File: config.mk
export PLATFORM = asap7
export DESIGN_NAME = bin2bcd_seg_display
export DESIGN_NICKNAME = d
export VERILOG_FILES = /design/src/rtl/bin2bcd_seg_display_pkg.sv /design/src/rtl/bin2bcd_seg_display_seg7_digit_dec.sv /design/src/rtl/bin2bcd_seg_display.sv
export SDC_FILE = /design/constraint.sdc
export NUM_CORES = 1
export LEC_CHECK = 0
export BUFFER_PORTS_ARGS = -buffer_cell BUFx2_ASAP7_75t_R
export CAP_MARGIN = 20
export CORE_ASPECT_RATIO = 1.25
export CORE_MARGIN = 1
export CORE_UTILIZATION = 43
export CORNER = WC
export DETAILED_ROUTE_END_ITERATION = 10
export MAX_ROUTING_LAYER = M5
export PLACE_DENSITY = 0.7
export SLEW_MARGIN = 40
export SYNTH_ARGS = -nofsm -noshare
export SYNTH_HDL_FRONTEND = slang
export SYNTH_SLANG_ARGS = --single-unit
export TNS_END_PERCENT = 50
File: constraint.sdc
# times in ps, capacitances in fF
create_clock -name Clock -period 960 [get_ports Clock]
set_input_delay 144 -clock Clock [delete_from_list [all_inputs] [get_ports Clock]]
set_output_delay 144 -clock Clock [all_outputs]
set_load 1 [all_outputs]
File: src/rtl/bin2bcd_seg_display_pkg.sv
// Shared definitions for the binary-to-BCD seven-segment display driver:
// active-low segment codes, the converter FSM state type and a helper used
// for the elaboration-time range check.
package bin2bcd_seg_display_pkg;

  // Active-low segment patterns, bit order g..a (bit0 = a).
  localparam logic [6:0] SEG_0     = 7'b1000000;
  localparam logic [6:0] SEG_1     = 7'b1111001;
  localparam logic [6:0] SEG_2     = 7'b0100100;
  localparam logic [6:0] SEG_3     = 7'b0110000;
  localparam logic [6:0] SEG_4     = 7'b0011001;
  localparam logic [6:0] SEG_5     = 7'b0010010;
  localparam logic [6:0] SEG_6     = 7'b0000010;
  localparam logic [6:0] SEG_7     = 7'b1111000;
  localparam logic [6:0] SEG_8     = 7'b0000000;
  localparam logic [6:0] SEG_9     = 7'b0010000;
  localparam logic [6:0] SEG_BLANK = 7'b1111111;

  typedef enum logic [1:0] {
    IDLE,
    SHIFT,
    DONE
  } state_e;

  // 10**n as a 64-bit value, used to prove the digit count can hold 2**WIDTH-1.
  function automatic longint unsigned pow10(input int n);
    longint unsigned r;
    r = 64'd1;
    for (int i = 0; i < n; i++) begin
      r = r * 64'd10;
    end
    return r;
  endfunction

endpackage

File: src/rtl/bin2bcd_seg_display_seg7_digit_dec.sv
// One BCD digit to one active-low seven-segment display, with a blank input
// that forces the display dark. Non-decimal codes also show dark.
module seg7_digit_dec
  import bin2bcd_seg_display_pkg::*;
(
  input  logic [3:0] digit_i,
  input  logic       blank_i,
  output logic [6:0] seg_o
);

  // Segment lookup; blanking overrides the digit value.
  always_comb begin
    // NOTE: give every always_comb output a default first so no path leaves it
    // unassigned, which would otherwise infer a latch.
    seg_o = SEG_BLANK;
    if (!blank_i) begin
      case (digit_i)
        4'd0:    seg_o = SEG_0;
        4'd1:    seg_o = SEG_1;
        4'd2:    seg_o = SEG_2;
        4'd3:    seg_o = SEG_3;
        4'd4:    seg_o = SEG_4;
        4'd5:    seg_o = SEG_5;
        4'd6:    seg_o = SEG_6;
        4'd7:    seg_o = SEG_7;
        4'd8:    seg_o = SEG_8;
        4'd9:    seg_o = SEG_9;
        default: seg_o = SEG_BLANK;
      endcase
    end
  end

endmodule

File: src/rtl/bin2bcd_seg_display.sv
// Sequential double-dabble converter: WIDTH-bit unsigned binary to DIGITS BCD
// digits, one shift per clock, start/busy/done handshake, registered BCD and
// active-low seven-segment outputs with optional leading-zero blanking.
module bin2bcd_seg_display
  import bin2bcd_seg_display_pkg::*;
#(
  parameter int WIDTH    = 8,
  parameter int DIGITS   = 3,
  parameter bit BLANK_LZ = 1'b1
) (
  input  logic                  Clock,
  input  logic                  Resetn,
  input  logic                  Start,
  input  logic [WIDTH-1:0]      Bin,
  output logic                  Busy,
  output logic                  Done,
  output logic [4*DIGITS-1:0]   BCD,
  output logic [7*DIGITS-1:0]   HEX
);

  localparam int CW = $clog2(WIDTH + 1);

  if (WIDTH < 1 || WIDTH > 32) begin : g_width_check
    $error("bin2bcd_seg_display: WIDTH must be in 1..32");
  end

  if (pow10(DIGITS) <= ((longint'(1) << WIDTH) - 1)) begin : g_digits_check
    $error("bin2bcd_seg_display: DIGITS too small for 2**WIDTH-1");
  end

  state_e                state_q;
  logic [WIDTH-1:0]      shift_q;
  logic [4*DIGITS-1:0]   scratch_q;
  logic [CW-1:0]         cnt_q;
  logic                  busy_q;
  logic                  done_q;
  logic [4*DIGITS-1:0]   bcd_q;
  logic [7*DIGITS-1:0]   hex_q;

  logic [4*DIGITS-1:0]   corr;
  logic [4*DIGITS-1:0]   scratch_d;
  logic [WIDTH-1:0]      shift_d;
  logic [DIGITS-1:0]     blank;
  logic                  lz_run;
  logic [7*DIGITS-1:0]   hex_d;
  logic                  last_shift;

  // One double-dabble step: add 3 to every digit >= 5, then shift left by one.
  always_comb begin
    corr = scratch_q;
    for (int i = 0; i < DIGITS; i++) begin
      if (scratch_q[4*i +: 4] >= 4'd5) begin
        corr[4*i +: 4] = scratch_q[4*i +: 4] + 4'd3;
      end
    end
    {scratch_d, shift_d} = {corr, shift_q} << 1;
  end

  // Leading-zero detection from the top digit down; digit 0 is never blanked.
  always_comb begin
    blank  = '0;
    lz_run = 1'b1;
    for (int i = DIGITS - 1; i >= 1; i--) begin
      lz_run   = lz_run && (scratch_d[4*i +: 4] == 4'd0);
      blank[i] = BLANK_LZ && lz_run;
    end
  end

  // Segment decode of the post-shift scratch, latched into HEX on the last shift.
  for (genvar g = 0; g < DIGITS; g++) begin : g_dec
    seg7_digit_dec u_dec (
      .digit_i (scratch_d[4*g +: 4]),
      .blank_i (blank[g]),
      .seg_o   (hex_d[7*g +: 7])
    );
  end

  assign last_shift = (cnt_q == CW'(WIDTH - 1));

  // Converter FSM with registered handshake and display outputs.
  always_ff @(posedge Clock) begin
    // NOTE: sequential state uses non-blocking assignments so every register
    // samples the pre-edge values regardless of statement order.
    if (!Resetn) begin
      state_q   <= IDLE;
      shift_q   <= '0;
      scratch_q <= '0;
      cnt_q     <= '0;
      busy_q    <= 1'b0;
      done_q    <= 1'b0;
      bcd_q     <= '0;
      hex_q     <= '1;
    end else begin
      done_q <= 1'b0;
      case (state_q)
        IDLE, DONE: begin
          if (Start) begin
            shift_q   <= Bin;
            scratch_q <= '0;
            cnt_q     <= '0;
            busy_q    <= 1'b1;
            state_q   <= SHIFT;
          end else begin
            busy_q  <= 1'b0;
            state_q <= IDLE;
          end
        end
        SHIFT: begin
          scratch_q <= scratch_d;
          shift_q   <= shift_d;
          cnt_q     <= cnt_q + CW'(1);
          if (last_shift) begin
            busy_q  <= 1'b0;
            done_q  <= 1'b1;
            bcd_q   <= scratch_d;
            hex_q   <= hex_d;
            state_q <= DONE;
          end
        end
        default: begin
          busy_q  <= 1'b0;
          state_q <= IDLE;
        end
      endcase
    end
  end

  assign Busy = busy_q;
  assign Done = done_q;
  assign BCD  = bcd_q;
  assign HEX  = hex_q;

endmodule

==> flow_summary.toml <==
[run_status]
status = "finished clean"

[setup_path]
r2r_start = "Busy$_SDFFE_PN0P_"
critPathMaxFanout = 15
path_class = "reg2reg"
critPathCaptureType = "flop"
worstPathRequired_ps = 1028
rrSetupSlack_ps = 428
r2r_cells = 7
startpoint_type = "flop"
worstPathArrival_ps = 600
r2r_end = "HEX[10]$_SDFFE_PN1P_"

[cts]
clock-sinks = 60
clock-root-buffer = "BUFx4"
clkSlewWorstSetupHoldPaths_ps = 32
cts_tree = "built"
cts_made_buffers = 9
clockBufferDepth = 2
cts.htree.levels = 3
clock_latency_ps = 90
cts-resized-gates = 0
postCtsSetupBuffers = 0
cts_hold_buf = 0

[placement]
hpwl_um = 670
finalWeightedCongestion = 0.572
dpl.cell_count = 531
portBuffers = 45

[floorplan]
num_rows = 44
io_pins = 46
core-area_um2 = 115
start_util = 0.443
dieArea_um2 = 167
die_width_um = 11.8
die_height_um = 14.2

[layout]
fin_cells = 546
regArea_um2 = 17.5
diodes = 0
mostFrequentLayoutCells = "INVx1 (64), DFFHQNx1 (60), BUFx2 (48)"
nNetsFinal = 465
multi_input_area_um2 = 27.2
area_growth_pct = 10.5
fillers = 627
drive_gt1_frac = 0.369
mostFrequentLayoutCell = "INVx1"

[timing]
finalCriticalPeriod_ps = 532
fin_setup_tns_ps = 0
tightest_slew_ps = 181
fin_skew_ps = 5.92
max_freq_mhz = 1880
hold_viol_final = 0
slew_headroom = 0.433
rsz0062_at_grt = "no"
fin_crit_sh = 0.554
whs_ps = 86.8
setup_viol = 0
slew_violations = 0

[power_and_ir_drop]
p_leak_uw = 0.819
power_uw = 120
ir_drop_mv = 0.726
p_per_area_nw_per_um2 = 2120

[routing]
vias = 3596
drtPass1Iterations = 4
routedWlPerCell_um = 1.67
route.detailed.drc = 0
drt_iter0_markers = 171
vias_per_cell = 6.59
wirelength_um = 910
ant_nets = 0

[worst_hold_path]
min_path_type = "reg2reg"
min-delay-start = "BCD[7]$_SDFFE_PN0P_"
hold_path_end = "BCD[7]$_SDFFE_PN0P_"
holdPathStages = 1

[synth]
syn_area_per_cell_um2 = 0.119
yosys.area.top_type = "DFFHQNx1"
synth_top_area_share = 0.342
synth_area_leaders = "DFFHQNx1 (34%), NAND2x1 (5.6%), INVx1 (5.5%), AO21x1 (4.8%), OA21x2 (4.6%)"
syn-num-nets = 442
synthCells = 431
synth_cell_types = 35
ys_seq_area_frac = 0.342
synth_area_um2 = 51.1
synthFlopType = "DFFHQNx1"
ys_warn_count = 2
async_flop_share = 0
synth-seq-cells = 60

[job]
cap_violations = 0

[global_routing]
grt_max_degree = 45
grt_pass1_wl_um = 1500
globalRouteTotalUtil = 0.0897
grt_pass1_vias = 3356
grt-ovfl-total = 0
[layout make-up]
class | instances | area share
multi-input combinational | 262 | 0.482
sequential | 60 | 0.310
timing repair buffer | 56 | 0.0766
inverter | 65 | 0.0511
tap | 88 | 0.0454
clock buffer | 13 | 0.0325
clock inverter | 2 | 0.00258
[worst max-delay path by stage]
stage / from / endpoint / slack [ps]
after global placement: Busy$_SDFFE_PN0P_ / HEX[7]$_SDFFE_PN1P_ / 417
after CTS: Busy$_SDFFE_PN0P_ / HEX[10]$_SDFFE_PN1P_ / 429
after global routing: Busy$_SDFFE_PN0P_ / HEX[7]$_SDFFE_PN1P_ / 409
after detailed placement: Busy$_SDFFE_PN0P_ / HEX[10]$_SDFFE_PN1P_ / 432
after floorplan: scratch_q[4]$_SDFFE_PN0P_ / HEX[10]$_SDFFE_PN1P_ / 547
final: Busy$_SDFFE_PN0P_ / HEX[10]$_SDFFE_PN1P_ / 428
[critical path: stages (launching register included)]
cell,delay [ps]
DFFHQNx1,129
INVx4,24
AND2x2,63
AND3x2,92
BUFx6f,52
AND4x1,57
AO221x1,53
AO221x1,34
[flip-flops by register name (all words and copies together) (netlist names)]
| signal | cells |
|---|---|
| BCD | 12 |
| Busy | 1 |
| Done | 1 |
| HEX | 21 |
| cnt_q | 4 |
| scratch_q | 12 |
| shift_q | 8 |
| state_q | 1 |
[cell usage after synthesis, drive strengths merged (7+ instances only)]
master,count
AO32,8
AOI21,7
AO221,12
OR3,7
AND3,27
BUF,44
NAND2,33
AO21,28
OA21,23
DFFHQN,60
XNOR2,10
OAI22,10
OR2,15
AND2,25
NOR2,17
OA211,20
INV,65
[per-layer routing]
metal / track usage / part of all wire / routed length (um)
M7: - / 0 / 0
M6: - / 0 / 0
M5: 0.0255 / 0.031 / 28
M4: 0.0203 / 0.084 / 76
M3: 0.139 / 0.50 / 455
M2: 0.150 / 0.39 / 351
[through the flow]
step / cell area (um^2) / setup WS [ps] / util
2_1_floorplan: 51.1 / 547 / -
3_3_place_gp: 53.7 / 417 / 0.465
3_5_place_dp: 54.5 / 432 / 0.472
4_1_cts: 56.5 / 429 / 0.489
5_1_grt: 56.5 / 409 / 0.489
6_report: 56.5 / 428 / 0.489
[cell families after synthesis]
family | synth area share
simple gates | 0.228
flops | 0.342
compound gates | 0.270
xor+xnor | 0.0348
buf+inv | 0.125
[power breakdown]
part	total, uW	leakage, uW	switching, uW	internal (uW)
sequential	60.0	0.170	0.818	59.1
combinational	8.95	0.613	4.69	3.64
clock	50.8	0.0363	21.2	29.6
Note: power is estimated with default switching activity, not from simulation.
